## config.mk

```make
export PLATFORM = asap7
export DESIGN_NAME = dfh_chain_walker
export DESIGN_NICKNAME = d
export VERILOG_FILES = /design/src/rtl/dfh_chain_walker.sv
export SDC_FILE = /design/constraint.sdc
export NUM_CORES = 1
export LEC_CHECK = 0
export ABC_AREA = 1
export BUFFER_PORTS_ARGS = -buffer_cell BUFx2_ASAP7_75t_R
export CORE_MARGIN = 1
export CORE_UTILIZATION = 50
export CORNER = TC
export DETAILED_ROUTE_END_ITERATION = 6
export GPL_TIMING_DRIVEN = 0
export PLACE_DENSITY_LB_ADDON = 0.25
export SLEW_MARGIN = 20
export SYNTH_ARGS = -nofsm -noshare
export SYNTH_HDL_FRONTEND = slang
export SYNTH_SLANG_ARGS = --single-unit
```

## constraint.sdc

```tcl
# times in ps, capacitances in fF
create_clock -name clk -period 525 [get_ports clk]
set_input_delay 0 -clock clk [delete_from_list [all_inputs] [get_ports clk]]
set_output_delay 0 -clock clk [all_outputs]
set_load 5 [all_outputs]
```

## src/rtl/dfh_chain_walker.sv

```systemverilog
// dfh_chain_walker: walks a Device Feature Header linked list with 64-bit MMIO reads, one record per DFH.
// Define DFH_WALKER_TIMEOUT_EN to build the read-response timeout (err_code 4).
module dfh_chain_walker #(
    parameter int unsigned ADDR_W      = 20,
    parameter int unsigned MAX_DFH     = 16,
    parameter int unsigned TIMEOUT_CYC = 1024,
    localparam int unsigned IDX_W      = $clog2(MAX_DFH + 1)
) (
    input  logic              clk,
    input  logic              rst_n,
    input  logic              start,
    input  logic [ADDR_W-1:0] base_addr,
    output logic              rd_req_valid,
    input  logic              rd_req_ready,
    output logic [ADDR_W-1:0] rd_req_addr,
    input  logic              rd_rsp_valid,
    input  logic [63:0]       rd_rsp_data,
    output logic              dfh_valid,
    input  logic              dfh_ready,
    output logic [ADDR_W-1:0] dfh_addr,
    output logic [63:0]       dfh_data,
    output logic [IDX_W-1:0]  dfh_idx,
    output logic              busy,
    output logic              done,
    output logic              err,
    output logic [2:0]        err_code,
    output logic [IDX_W-1:0]  dfh_count
);
    localparam int unsigned OFF_W = 24;
    localparam int unsigned SUM_W = ((ADDR_W > OFF_W) ? ADDR_W : OFF_W) + 1;

    typedef enum logic [2:0] {
        S_IDLE,
        S_REQ,
        S_WAIT,
        S_EMIT,
        S_DONE,
        S_ERR
    } state_e;

    typedef enum logic [2:0] {
        ERR_NONE     = 3'd0,
        ERR_ZERO_OFF = 3'd1,
        ERR_OVERFLOW = 3'd2,
        ERR_MAX_DFH  = 3'd3,
        ERR_TIMEOUT  = 3'd4
    } err_e;

    state_e            state_q, state_d;
    logic [ADDR_W-1:0] cur_addr_q, cur_addr_d;
    logic [63:0]       data_q, data_d;
    logic [IDX_W-1:0]  idx_q, idx_d;
    logic [IDX_W-1:0]  count_q, count_d;
    logic              done_q, done_d;
    logic              err_q, err_d;
    err_e              err_code_q, err_code_d;

    logic [OFF_W-1:0]  nxt_off;
    logic              eol;
    logic [SUM_W-1:0]  sum;
    logic              overflow;
    logic              last_idx;

`ifdef DFH_WALKER_TIMEOUT_EN
    localparam int unsigned TMO_W = $clog2(TIMEOUT_CYC + 1);
    logic [TMO_W-1:0] tmo_cnt_q, tmo_cnt_d;
    logic             tmo_expire;

    always_comb tmo_expire = (tmo_cnt_q == TMO_W'(TIMEOUT_CYC - 1));

    always_ff @(posedge clk or negedge rst_n) begin
        if (!rst_n) tmo_cnt_q <= '0;
        else        tmo_cnt_q <= tmo_cnt_d;
    end
`else
    logic unused_timeout_cfg;
    always_comb unused_timeout_cfg = (TIMEOUT_CYC == 0);
`endif

    // Any carry out of ADDR_W (including offset bits above ADDR_W) is an overflow.
    always_comb begin
        nxt_off  = data_q[39:16];
        eol      = data_q[40];
        sum      = SUM_W'(cur_addr_q) + SUM_W'(nxt_off);
        overflow = |sum[SUM_W-1:ADDR_W];
        last_idx = ((32'(idx_q) + 32'd1) == MAX_DFH);
    end

    always_ff @(posedge clk or negedge rst_n) begin
        if (!rst_n) begin
            state_q    <= S_IDLE;
            cur_addr_q <= '0;
            data_q     <= '0;
            idx_q      <= '0;
            count_q    <= '0;
            done_q     <= 1'b0;
            err_q      <= 1'b0;
            err_code_q <= ERR_NONE;
        end else begin
            state_q    <= state_d;
            cur_addr_q <= cur_addr_d;
            data_q     <= data_d;
            idx_q      <= idx_d;
            count_q    <= count_d;
            done_q     <= done_d;
            err_q      <= err_d;
            err_code_q <= err_code_d;
        end
    end

    always_comb begin
        state_d    = state_q;
        cur_addr_d = cur_addr_q;
        data_d     = data_q;
        idx_d      = idx_q;
        count_d    = count_q;
        done_d     = done_q;
        err_d      = err_q;
        err_code_d = err_code_q;
`ifdef DFH_WALKER_TIMEOUT_EN
        tmo_cnt_d  = tmo_cnt_q;
`endif
        case (state_q)
            S_IDLE, S_DONE, S_ERR: begin
                if (start) begin
                    done_d     = 1'b0;
                    err_d      = 1'b0;
                    err_code_d = ERR_NONE;
                    count_d    = '0;
                    idx_d      = '0;
                    cur_addr_d = {base_addr[ADDR_W-1:3], 3'b000};
                    state_d    = S_REQ;
                end
            end
            S_REQ: begin
                if (rd_req_ready) begin
                    state_d = S_WAIT;
`ifdef DFH_WALKER_TIMEOUT_EN
                    tmo_cnt_d = '0;
`endif
                end
            end
            S_WAIT: begin
                // A response landing on the expiry cycle takes priority over the timeout.
                if (rd_rsp_valid) begin
                    data_d  = rd_rsp_data;
                    state_d = S_EMIT;
                end
`ifdef DFH_WALKER_TIMEOUT_EN
                else if (tmo_expire) begin
                    err_d      = 1'b1;
                    err_code_d = ERR_TIMEOUT;
                    state_d    = S_ERR;
                end else begin
                    tmo_cnt_d = tmo_cnt_q + TMO_W'(1);
                end
`endif
            end
            S_EMIT: begin
                if (dfh_ready) begin
                    count_d = count_q + IDX_W'(1);
                    if (eol) begin
                        done_d  = 1'b1;
                        state_d = S_DONE;
                    end else if (nxt_off == '0) begin
                        err_d      = 1'b1;
                        err_code_d = ERR_ZERO_OFF;
                        state_d    = S_ERR;
                    end else if (overflow) begin
                        err_d      = 1'b1;
                        err_code_d = ERR_OVERFLOW;
                        state_d    = S_ERR;
                    end else if (last_idx) begin
                        err_d      = 1'b1;
                        err_code_d = ERR_MAX_DFH;
                        state_d    = S_ERR;
                    end else begin
                        cur_addr_d = sum[ADDR_W-1:0];
                        idx_d      = idx_q + IDX_W'(1);
                        state_d    = S_REQ;
                    end
                end
            end
            default: state_d = S_IDLE;
        endcase
    end

    always_comb begin
        rd_req_valid = (state_q == S_REQ);
        dfh_valid    = (state_q == S_EMIT);
        busy         = (state_q == S_REQ) || (state_q == S_WAIT) || (state_q == S_EMIT);
        rd_req_addr  = {cur_addr_q[ADDR_W-1:3], 3'b000};
        dfh_addr     = cur_addr_q;
        dfh_data     = data_q;
        dfh_idx      = idx_q;
        done         = done_q;
        err          = err_q;
        err_code     = err_code_q;
        dfh_count    = count_q;
    end

endmodule

```

# Word level (Yosys, flattened, before mapping)
# Index checks and enable logic that the tools add are counted.
# word_totals
reg_bits	102
wordCells	83
# op_classes
n_addsub	4
eq_ne	16
mux	42
n_reduce_logical	13
# ops
cell	count
20-bit 2-to-1 mux	6
3-bit 2-to-1 mux	14
20-bit one-hot mux with 2 select lines	1
5-bit 2-to-1 mux	7
20-bit by 24-bit adder with 25-bit output	1
24-bit zero test	1
5-bit one-hot mux with 2 select lines	2
2-bit != test (second input constant)	6
3-bit one-hot mux with 4 select lines	1
5-bit by 1-bit adder with 5-bit output (second input constant)	2
1-bit 2-to-1 mux	8
4-bit AND reduction	2
7-bit AND reduction	1
5-bit by 1-bit adder with 6-bit output (second input constant)	1
3-bit by 2-bit == test with 1-bit output (second input constant)	2
3-bit == test (second input constant)	2
6-bit by 5-bit == test with 1-bit output (second input constant)	1
2-bit by 1-bit != test with 1-bit output (second input constant)	3
3-bit one-hot mux with 2 select lines	1
5-bit AND reduction	1
5-bit OR reduction	1
4-bit by 1-bit != test with 1-bit output (second input constant)	1
1-bit one-hot mux with 2 select lines	2
3-bit by 1-bit == test with 1-bit output (second input constant)	1
6 further kinds	7

# Longest topological paths before layout
# Gate-level depths: netlist (run 1).
# depth
depth_word	8
ltp_mapped	17
depth_no_buf	16

# Least setup slack after synthesis (run 1)
# OpenSTA, ideal clock, no wires.
# synth_path
kind	register to register
startpoint	reg data_q[17], in the netlist dfh_data[17]
endpoint	reg cur_addr_q[0], in the netlist dfh_addr[0]
setup_ps	22.3
arrival_time_ps	425.0
required_time_ps	502.7
setup_slack_ps	77.7
stages_incl_launch_ff	16
n_path_buf	2
cell_sequence	DFFASRHQNx1 INVx1 FAx1 NOR2x1 OA21x2 NAND3x1 INVx2 OAI21x1 NAND3x1 NAND3x1 NOR2x1 AOI21x1 BUFx6f BUFx12f NOR3x1 NOR2x2
# synth_between
elab_chain_len	4
word_cells_on_any_way	6
# synth_rtl
element	line_no	text
start: declaration	51	logic [63:0] data_q, data_d;
start signal: assignment	102	data_q <= data_d;
20-bit by 24-bit adder with 25-bit output	84	sum = SUM_W'(cur_addr_q) + SUM_W'(nxt_off);
5-bit OR reduction	85	overflow = |sum[SUM_W-1:ADDR_W];
2-bit != test (no line)	-	
7-bit AND reduction (no line) *	-	
end signal: assignment	101	cur_addr_q <= cur_addr_d;
end: declaration	50	logic [ADDR_W-1:0] cur_addr_q, cur_addr_d;
# Mark *: on every way between the ends. The rest lies on a longest branch, timed or not.
# A chain may end at the register's enable or synchronous reset.

# Final worst setup path (run 1)
# layout_path
startpoint	reg data_q[17], in the netlist dfh_data[17]
endpoint	reg cur_addr_q[7], in the netlist dfh_addr[7]
# layout_between
elab_chain_len	7
word_cells_on_any_way	12
# layout_rtl
element	line_no	text
20-bit by 24-bit adder with 25-bit output	84	
20-bit 2-to-1 mux	173	end else if (last_idx) begin
20-bit 2-to-1 mux	169	end else if (overflow) begin
20-bit 2-to-1 mux	165	end else if (nxt_off == '0) begin
20-bit 2-to-1 mux	162	if (eol) begin
20-bit 2-to-1 mux	160	if (dfh_ready) begin
20-bit one-hot mux with 2 select lines	123	case (state_q)
# Several ways; a longest one is shown, not always the timed one. The select of a mux whose other input is x is not followed.

==> metrics, run 1 <==
main flop type after synthesis=DFFASRHQNx1; TritonRoute pass-1 iters=4; Leak=around 110 nW; Worst setup SP type=flip-flop; row count=53; TritonCTS Buffers=9; Synth Warn #=1; final hold slack=between 6 and 7 ps; area delta synth->final=39.8%; hold crit path type=primary input to flip-flop; Critical Path AT=528 ps; Resized cells post-CTS=0; area of the core=a little over 200 um^2; Peak Freq=roughly 2100 MHz; H-tree lvl count=3; Residual DRC=0; hpwl dp=around 2000 um; initial core utilization=between 50% and 60%; proportion of layout cells with a drive suffix above 1=45.7%; vias post-DR=9534; synth top area cells=DFFASRHQNx1 (36%), AO21x1 (8.3%), AND3x1 (6.4%), AOI21x1 (5.8%), INVx1 (5.7%); Power Density=around 15000 nW/um^2; number of port buffers=slightly above 200; crit-path max FO=10; routed wire length=around 2800 um; unrepaired setup endpoints after global routing=false; root buffer cell=BUFx4; max-slew violation count=0; Placer Congestion=~0.59; Setup Fix Bufs, Post-CTS=0; final setup skew=slightly above 6 ps; CTS clk-pin slew, worst paths=a little over 30 ps; antenna cells=0; async set-reset flop share out of synthesis=100%; Die ar.=around 270 um^2; Avg Inst Size Synth=approximately 0.13 um^2; pin count of the biggest net entering global routing=41; worst skew pair latency=a little under 70 ps; DIE HEIGHT=16.6 um; CTS Sinks=a little over 100; CTS tree=done; Slew @ Worst Pin=roughly 140 ps; Post-CTS Hold Fix Bufs=approximately 230; Mapped Cells=840; Nets=1482; WP data required=approximately 570 ps; antenna-violating nets left=0; Hold Violations, Final=0; total gr overflow=0; Tcrit/Tclk final=about nine tenths; Avg WL per Cell=approximately 1.9 um; Synth top area share=between 30 and 40%; clk buf depth=2; 1st-iter DRT viols=151; maxcap violations=0; status=completed; Setup-failing EPs final=0; peak supply drop=about 4900 uV; Crit. End Element=flip-flop; sequential area share after synthesis=36.1%; cell taking the most area after synthesis=DFFASRHQNx1; IO Pins=212; Tot GR Track Use=between 10% and 20%; CP Class=flip-flop to flip-flop; first-pass GRT wire length=between 4000 and 5000 um; Slew headroom=55.8%; Die Span X=roughly 17 um; vias in the first global route=between 9000 and 10000; Via density=between 6 and 7; synthesized flop and latch total=a little over 100; synthesized cell area=106 um^2; min Tclk post-route=about 480 ps; TNS Setup=0 ps; Yosys cell types=35
[cell usage after synthesis, types with 11 or more instances]
cell,number
AND2x2,33
AND3x1,77
AO21x1,101
AOI21x1,53
BUFx2,48
DFFASRHQNx1,101
INVx1,137
INVx2,18
NAND2x1,45
NOR2x1,58
NOR2x2,26
NOR3x1,26
OA21x2,16
OAI21x1,26
XNOR2x2,11
XOR2x2,21
[cells by family after synthesis]
group	share of synthesized area, %
fa+ha+maj	0.440
other cells	0.0826
xor+xnor	5.17
compound gates	19.9
flops	36.1
simple gates	26.9
buf+inv	11.3
[registers in the layout (all words and copies together), names as in the netlist]
name	cells
dfh_data	64
dfh_addr	20
dfh_count	5
dfh_idx	5
state_q	3
err_code	2
done	1
err	1
[critical path, cell delays in order (launching register included)]
cell         delay, ps
DFFASRHQNx1         82
INVx1               34
FAx1                45
NOR2x1              27
OA21x2              35
NAND3x1             27
AOI21x1             19
OAI21x1             23
INVx2               10
NOR2x1              14
NAND3x1             16
OAI21x1             52
BUFx6f              41
AOI21x1             17
NOR2x2              13
[metal layers]
layer | vias up | routed length [um] | share of wire [%] | global-route usage (%)
M2 | 5077 | 969 | 34 | 27.4
M6 | 0 | 0 | 0 | 0
M3 | 685 | 1390 | 49 | 25.8
M4 | 122 | 353 | 12 | 4.25
M5 | 2 | 119 | 4.2 | 4.02
M7 | - | 0 | 0 | 0
M1 | 3648 | - | - | -
[path summary, 6_finish.rpt]
check	startpoint	endpoint	slack, ps	cells after the start
max reg2reg	dfh_data[17]$_DFFE_PN0P_	dfh_addr[7]$_DFFE_PN0P_	46	14
min in group asynchronous	rst_n	dfh_data[14]$_DFFE_PN0P_	15	5
min reg2reg	err_code[0]$_DFFE_PN0P_	err_code[0]$_DFFE_PN0P_	56	1
max	dfh_data[17]$_DFFE_PN0P_	dfh_addr[7]$_DFFE_PN0P_	46	14
min	base_addr[15]	dfh_addr[15]$_DFFE_PN0P_	6	6
max in group asynchronous	rst_n	dfh_data[36]$_DFFE_PN0P_	373	7
[per-stage QoR]
stage / instance area, um^2 / power, mW / setup slack [ps] / utilization (%) / instances
floorplan: 110 / 1.79 / 77.7 / - / 943
global placement: 128 / 2.06 / 59.4 / 61.8 / 1253
detailed placement: 129 / 2.08 / 53.9 / 62.2 / 1255
CTS: 148 / 2.25 / 50.3 / 71.2 / 1501
global route: 148 / 2.34 / 25.7 / 71.2 / 1501
finish: 148 / 2.26 / 46.3 / 71.2 / 1501
[report_power, final]
group          leakage (nW)  switching, mW  internal, mW
registers              17.1          0.100         0.366
logic                  91.5          0.992         0.664
clock network          2.34         0.0801        0.0584
total                   111           1.17          1.09
[area by class of cell]
class / instances / area, um^2
clock buffer: 12 / 1.53
sequential: 101 / 38.3
tie: 105 / 4.59
clock inverter: 3 / 0.496
multi-input combinational: 525 / 55.6
buffer: 57 / 4.93
timing repair buffer: 437 / 32.5
fill: 1076 / 59.8
tap: 106 / 3.09
inverter: 155 / 7.04
[cells in the final DEF, fill, tap and decap left out, drive strengths merged]
cell type  count
AND2          33
AND3          77
AND4           5
AND5           1
AO21         101
AO22           7
AO32           1
AOI21         53
AOI22          1
BUF          506
CKINVDC        1
DFFASRHQN    101
FA             1
INV          157
MAJ            2
NAND2         46
NAND3          5
NOR2          84
NOR3          26
OA21          16
OA211          1
OAI21         26
OAI22          1
OR3            3
OR4            1
TIEHI        101
TIELO          4
XNOR2         13
XOR2          21
Power figures use the tool's default switching activity.
==> run 2: changes to the inputs <==
--- a/config.mk
+++ b/config.mk
@@ -13,6 +13,7 @@
 export DETAILED_ROUTE_END_ITERATION = 6
 export GPL_TIMING_DRIVEN = 0
 export PLACE_DENSITY_LB_ADDON = 0.25
+export REMOVE_ABC_BUFFERS = 1
 export SLEW_MARGIN = 20
 export SYNTH_ARGS = -nofsm -noshare
 export SYNTH_HDL_FRONTEND = slang
==> metrics, run 2 (synthesized netlist as in run 1, its figures left out) <==
Critical Path AT=545 ps (was 528 ps); max-slew violation count=0 (unchanged); Crit. End Element=flip-flop (unchanged); WP data required=575 ps (was 574 ps); Power Density=15200 nW/um^2 (was 15300 nW/um^2); CTS clk-pin slew, worst paths=33 ps (was 31 ps); CTS Sinks=101 (unchanged); most frequent cells in the layout=BUFx2 (428), INVx1 (135), AO21x1 (101), DFFASRHQNx1 (101), TIEHIx1 (101) (was BUFx2 (482), INVx1 (137), AO21x1 (101), DFFASRHQNx1 (101), TIEHIx1 (101)); unrepaired setup endpoints after global routing=false (unchanged); min Tclk post-route=496 ps (was 479 ps); final setup skew=5.60 ps (was 6.06 ps); antenna cells=0 (unchanged); Placer Congestion=0.572 (was 0.585); status=completed (unchanged); final non-filler cell total=1461 (was 1501); M2 wire length=956 um (was 969 um); row count=53 (unchanged); final hold slack=3.37 ps (was 6.27 ps); Setup-failing EPs final=0 (unchanged); Avg WL per Cell=1.85 um (was 1.89 um); Slew @ Worst Pin=185 ps (was 141 ps); total gr overflow=0 (unchanged); root buffer cell=BUFx4 (unchanged); clk buf depth=2 (unchanged); Slew headroom=42.1% (was 55.8%); vias in the first global route=8916 (was 9158); DIE HEIGHT=16.6 um (unchanged); Die Span X=16.6 um (unchanged); TritonRoute pass-1 iters=4 (unchanged); IO Pins=212 (unchanged); first-pass GRT wire length=4310 um (was 4510 um); Residual DRC=0 (unchanged); # fillers=1118 (was 1076); Leak=110 nW (was 111 nW); routed wire length=2710 um (was 2840 um); TritonCTS Buffers=9 (unchanged); worst skew pair latency=69 ps (was 68 ps); antenna-violating nets left=0 (unchanged); CP Class=flip-flop to flip-flop (unchanged); Via density=6.30 (was 6.35); maxcap violations=0 (unchanged); Die ar.=274 um^2 (unchanged); M4 wire length=334 um (was 353 um); number of port buffers=204 (unchanged); crit-path max FO=23 (was 10); Placed Instances=1214 (was 1255); H-tree lvl count=3 (unchanged); peak supply drop=4680 uV (was 4930 uV); CTS tree=done (unchanged); Peak Freq=2020 MHz (was 2090 MHz); hpwl dp=1860 um (was 1980 um); area of the core=208 um^2 (unchanged); area delta synth->final=38.1% (was 39.8%); Tcrit/Tclk final=94.4% (was 91.2%); Hold Violations, Final=0 (unchanged); max reg flops=64 (unchanged); hold crit path type=primary input to flip-flop (unchanged); commonest non-fill, non-tap cell in the layout=BUFx2 (unchanged); Routed M3 length=1330 um (was 1390 um); vias post-DR=9198 (was 9534); 1st-iter DRT viols=121 (was 151); Nets=1441 (was 1482); proportion of layout cells with a drive suffix above 1=44.3% (was 45.7%); initial core utilization=51.0% (unchanged); Worst setup SP type=flip-flop (unchanged); pin count of the biggest net entering global routing=67 (was 41); Tot GR Track Use=11.9% (was 12.6%)
-- run 2: worst paths after layout --
path	cells after the start	start	slack, ps	endpoint
worst max register to register	10	state_q[1]$_DFFE_PN0P_	29	dfh_addr[7]$_DFFE_PN0P_
worst min register to register	1	err_code[1]$_DFFE_PN0P_	56	err_code[1]$_DFFE_PN0P_
worst max-delay path	10	state_q[1]$_DFFE_PN0P_	29	dfh_addr[7]$_DFFE_PN0P_
max in group asynchronous	7	rst_n	379	dfh_data[7]$_DFFE_PN0P_
min in group asynchronous	5	rst_n	11	dfh_idx[1]$_DFFE_PN0P_
worst min-delay path	4	dfh_ready	3	dfh_count[3]$_DFFE_PN0P_
-- run 2: critical path, cell delays in order, from the launching register on --
cell,delay (ps)
DFFASRHQNx1,74
INVx1,38
AND3x4,58
INVx3,45
OA21x2,38
AND2x2,33
NOR2x2,50
INVx3,59
BUFx12f,37
AOI21x1,18
NOR2x2,12
-- run 2: what timing repair did --
action,in CTS,in global routing
resized for setup,4,1
gates cloned,1,0
pin swaps,1,1
setup endpoints to repair,30,21
hold buffers,225,0
endpoints found under the hold margin,143,0
setup buffers,0,3
-- run 2: report_power, final --
group	leakage [nW]	internal, mW	switching, mW
clock network	2.11	0.0452	0.0880
registers	17.1	0.365	0.105
logic	90.8	0.649	0.975
-- run 2: cell type report --
class                           count  area [um^2]  share of cell area (%)
Sequential cell                   101         38.3                    26.2
Multi-Input combinational cell    526         55.8                    38.1
Tap cell                          106         3.09                    2.11
Timing Repair Buffer              452         35.3                    24.1
Inverter                          155         7.10                    4.85
Clock buffer                       10         1.09                   0.747
Tie cell                          105         4.59                    3.14
Clock inverter                      6         1.05                   0.717
-- run 2: per-stage QoR --
step	worst slack (ps)	util [%]	setup TNS, ps	total power, mW	cell area, um^2
after global routing	16.4	70.4	0	2.31	146
after global placement	-286	59.4	-22140	2.00	123
after detailed placement	-179	61.0	-4828	2.04	127
after floorplan	-172	-	-6600	1.73	106
after CTS	3.23	70.0	0	2.22	145
final	29.4	70.4	0	2.23	146
-- run 2: routing by layer --
metal,global-route usage (%),up-vias,share of wire (%)
M1,-,3568,-
M2,26.0,4895,35
M3,24.4,635,49
M4,4.61,100,12
M5,3.26,0,3.2
M6,0,0,0
M7,0,-,0
==> run 3: changes to the inputs <==
--- a/config.mk
+++ b/config.mk
@@ -5,7 +5,6 @@
 export SDC_FILE = /design/constraint.sdc
 export NUM_CORES = 1
 export LEC_CHECK = 0
-export ABC_AREA = 1
 export BUFFER_PORTS_ARGS = -buffer_cell BUFx2_ASAP7_75t_R
 export CORE_MARGIN = 1
 export CORE_UTILIZATION = 50
==> metrics, run 3 <==
status=completed (unchanged); Avg WL per Cell=1.93 um (was 1.85 um); pin count of the biggest net entering global routing=43 (was 67); IO Pins=212 (unchanged); Worst setup SP type=flip-flop (unchanged); max-slew violation count=0 (unchanged); antenna-violating nets left=0 (unchanged); most frequent cells in the layout=BUFx2 (520), INVx1 (111), AO21x1 (101), DFFASRHQNx1 (101), TIEHIx1 (101) (was BUFx2 (428), INVx1 (135), AO21x1 (101), DFFASRHQNx1 (101), TIEHIx1 (101)); number of port buffers=204 (unchanged); async set-reset flop share out of synthesis=100% (unchanged); min Tclk post-route=509 ps (was 496 ps); unrepaired setup endpoints after global routing=false (unchanged); proportion of layout cells with a drive suffix above 1=52.2% (was 44.3%); CTS clk-pin slew, worst paths=35 ps (was 33 ps); Placed Instances=1069 (was 1214); antenna cells=0 (unchanged); Power Density=15100 nW/um^2 (was 15200 nW/um^2); total gr overflow=0 (unchanged); root buffer cell=BUFx4 (unchanged); area of the core=184 um^2 (was 208 um^2); TritonRoute pass-1 iters=4 (unchanged); Synth top area share=41.0% (was 36.1%); Synth Warn #=1 (unchanged); crit-path max FO=9 (was 23); crit path cell chain=NOR2x1 > FAx1 > MAJx2 > MAJx2 > OA211x2 > OA31x2 > OA21x2 > OA31x2 > AOI21x1 > BUFx6f > AO21x1 > AOI22x1 > BUFx2 (was INVx1 > AND3x4 > INVx3 > OA21x2 > AND2x2 > NOR2x2 > INVx3 > BUFx12f > AOI21x1 > NOR2x2); Setup-failing EPs final=0 (unchanged); cell taking the most area after synthesis=DFFASRHQNx1 (unchanged); TritonCTS Buffers=9 (unchanged); Tcrit/Tclk final=97.0% (was 94.4%); CTS Sinks=101 (unchanged); pre-CTS WS=-58.5 ps (was -179 ps); final non-filler cell total=1402 (was 1461); Leak=101 nW (was 110 nW); synth top area cells=DFFASRHQNx1 (41%), AO21x1 (9.6%), NOR2x1 (7.2%), INVx1 (5.2%), BUFx2 (4.1%) (was DFFASRHQNx1 (36%), AO21x1 (8.3%), AND3x1 (6.4%), AOI21x1 (5.8%), INVx1 (5.7%)); maxcap violations=0 (unchanged); WP data required=577 ps (was 575 ps); routed wire length=2700 um (was 2710 um); peak supply drop=4560 uV (was 4680 uV); Placer Congestion=0.557 (was 0.572); CP Class=flip-flop to flip-flop (unchanged); CTS tree=done (unchanged); Yosys cell types=39 (was 35); final setup skew=5.99 ps (was 5.60 ps); Post-synth top cells=INVx1 (111), AO21x1 (102), DFFASRHQNx1 (101) (was INVx1 (137), AO21x1 (101), DFFASRHQNx1 (101)); Tot GR Track Use=11.4% (was 11.9%); worst skew pair latency=69 ps (about the same); # fillers=805 (was 1118); vias post-DR=9061 (was 9198); slowest stage cell on the critical path=DFFASRHQNx1 (unchanged); hold crit path type=primary input to flip-flop (unchanged); Via density=6.46 (was 6.30); DIE HEIGHT=15.7 um (was 16.6 um); clk buf depth=2 (unchanged); 1st-iter DRT viols=224 (was 121); sequential area share after synthesis=41.0% (was 36.1%); row count=50 (was 53); Crit. End Element=flip-flop (unchanged); final setup margin=15.8 ps (was 29.4 ps); main flop type after synthesis=DFFASRHQNx1 (unchanged); synthesized flop and latch total=101 (unchanged); Slew @ Worst Pin=235 ps (was 185 ps); Die Span X=15.7 um (was 16.6 um); H-tree lvl count=3 (unchanged); Hold Violations, Final=0 (unchanged); TNS Setup=0 ps (unchanged); Critical Path AT=561 ps (was 545 ps); final hold slack=1.40 ps (was 3.37 ps); count leader, synth=INVx1 (unchanged); Mapped Cells=708 (was 840); Residual DRC=0 (unchanged); Die ar.=245 um^2 (was 274 um^2); Nets=1388 (was 1441); Peak Freq=1960 MHz (was 2020 MHz); first-pass GRT wire length=3670 um (was 4310 um); initial core utilization=50.8% (was 51.0%); synthesized cell area=93.4 um^2 (was 106 um^2); Final Core Density=75.6% (was 70.4%); vias in the first global route=7680 (was 8916); Avg Inst Size Synth=0.132 um^2 (was 0.126 um^2); Setup Fix Bufs, Post-CTS=0 (unchanged); area delta synth->final=48.7% (was 38.1%); max reg flops=64 (unchanged); hpwl dp=1570 um (was 1860 um); Slew headroom=26.6% (was 42.1%); commonest non-fill, non-tap cell in the layout=BUFx2 (unchanged); Largest stage delay, worst path=86 ps (was 74 ps)
-- run 3: cell types whose count changed after synthesis, sizes merged, moves of 19 or more --
cell / before / now
AOI21: 53 / 10
NAND2: 46 / 27
INV: 155 / 111
AND3: 77 / 18
NOR3: 26 / 1
-- run 3: logic make-up (layout without fill, tap and decap cells) --
| kind of cell | count (synthesis) | after routing | synth area share (%) |
|---|---|---|---|
| AO/OA/AOI/OAI | 191 | 192 | 21.8 |
| flip-flops | 101 | 101 | 41.0 |
| adder cells (fa/ha/maj) | 12 | 12 | 1.76 |
| AND/OR/NAND/NOR | 192 | 192 | 18.5 |
| buffers and inverters | 175 | 665 | 10.8 |
| other | 2 | 105 | 0.0937 |
| XOR/XNOR | 35 | 35 | 6.01 |
-- run 3: repair_timing --
action / CTS / global route
setup endpoints to repair: 20 / 9
pin swaps: 0 / 0
cloned: 0 / 1
resized for setup: 1 / 1
hold endpoints to repair: 188 / 80
hold buffers: 221 / 95
-- run 3: metrics by stage --
step / power [mW] / instance area (um^2)
floorplan: 1.53 / 92.6
global placement: 1.78 / 110
detailed placement: 1.80 / 114
CTS: 2.05 / 132
global route: 2.17 / 139
finish: 2.10 / 139
-- run 3: layout make-up --
| cell class | instances | area, um^2 | area share [%] |
|---|---|---|---|
| Tap cell | 100 | 2.92 | 2.10 |
| Multi-Input combinational cell | 431 | 45.0 | 32.4 |
| Timing Repair Buffer | 538 | 41.0 | 29.5 |
| Inverter | 111 | 4.86 | 3.50 |
| Tie cell | 105 | 4.59 | 3.31 |
| Sequential cell | 101 | 38.3 | 27.6 |
| Clock buffer | 11 | 1.20 | 0.861 |
| Clock inverter | 5 | 0.991 | 0.714 |
-- run 3: path summary, 6_finish.rpt --
| kind | slack, ps | endpoint | start | cells after the start |
|---|---|---|---|---|
| setup / recovery | 16 | dfh_addr[7]$_DFFE_PN0P_ | dfh_data[16]$_DFFE_PN0P_ | 13 |
| hold / removal | 1 | dfh_addr[12]$_DFFE_PN0P_ | base_addr[12] | 6 |
| setup reg to reg | 16 | dfh_addr[7]$_DFFE_PN0P_ | dfh_data[16]$_DFFE_PN0P_ | 13 |
| hold reg to reg | 69 | err$_DFFE_PN0P_ | err$_DFFE_PN0P_ | 2 |
| max in group asynchronous | 423 | err_code[0]$_DFFE_PN0P_ | rst_n | 6 |
| min in group asynchronous | 9 | dfh_data[30]$_DFFE_PN0P_ | rst_n | 5 |
-- run 3: worst max-delay path: cells and delay by family (launching register included) --
family                     cells  cell delay, ps
AOI/OAI and AO/OA              7             212
buffers and inverters          2              59
DFF                            1              86
adders and majority gates      3              99
and+or+nand+nor                1              28
-- run 3: metal layers --
metal  routed length, um  track usage, %  share of wire, %
M2                   878            25.0                33
M3                  1370            23.1                51
M4                   341            4.56                13
M5                   113            3.33               4.2
M6                     0               0                 0
M7                     0               0                 0
-- run 3: report_power, final --
part / switching [mW] / internal, mW / leakage [nW]
combinational: 0.733 / 0.703 / 81.9
sequential: 0.158 / 0.371 / 17.2
clock: 0.0894 / 0.0487 / 2.26
total: 0.981 / 1.12 / 101
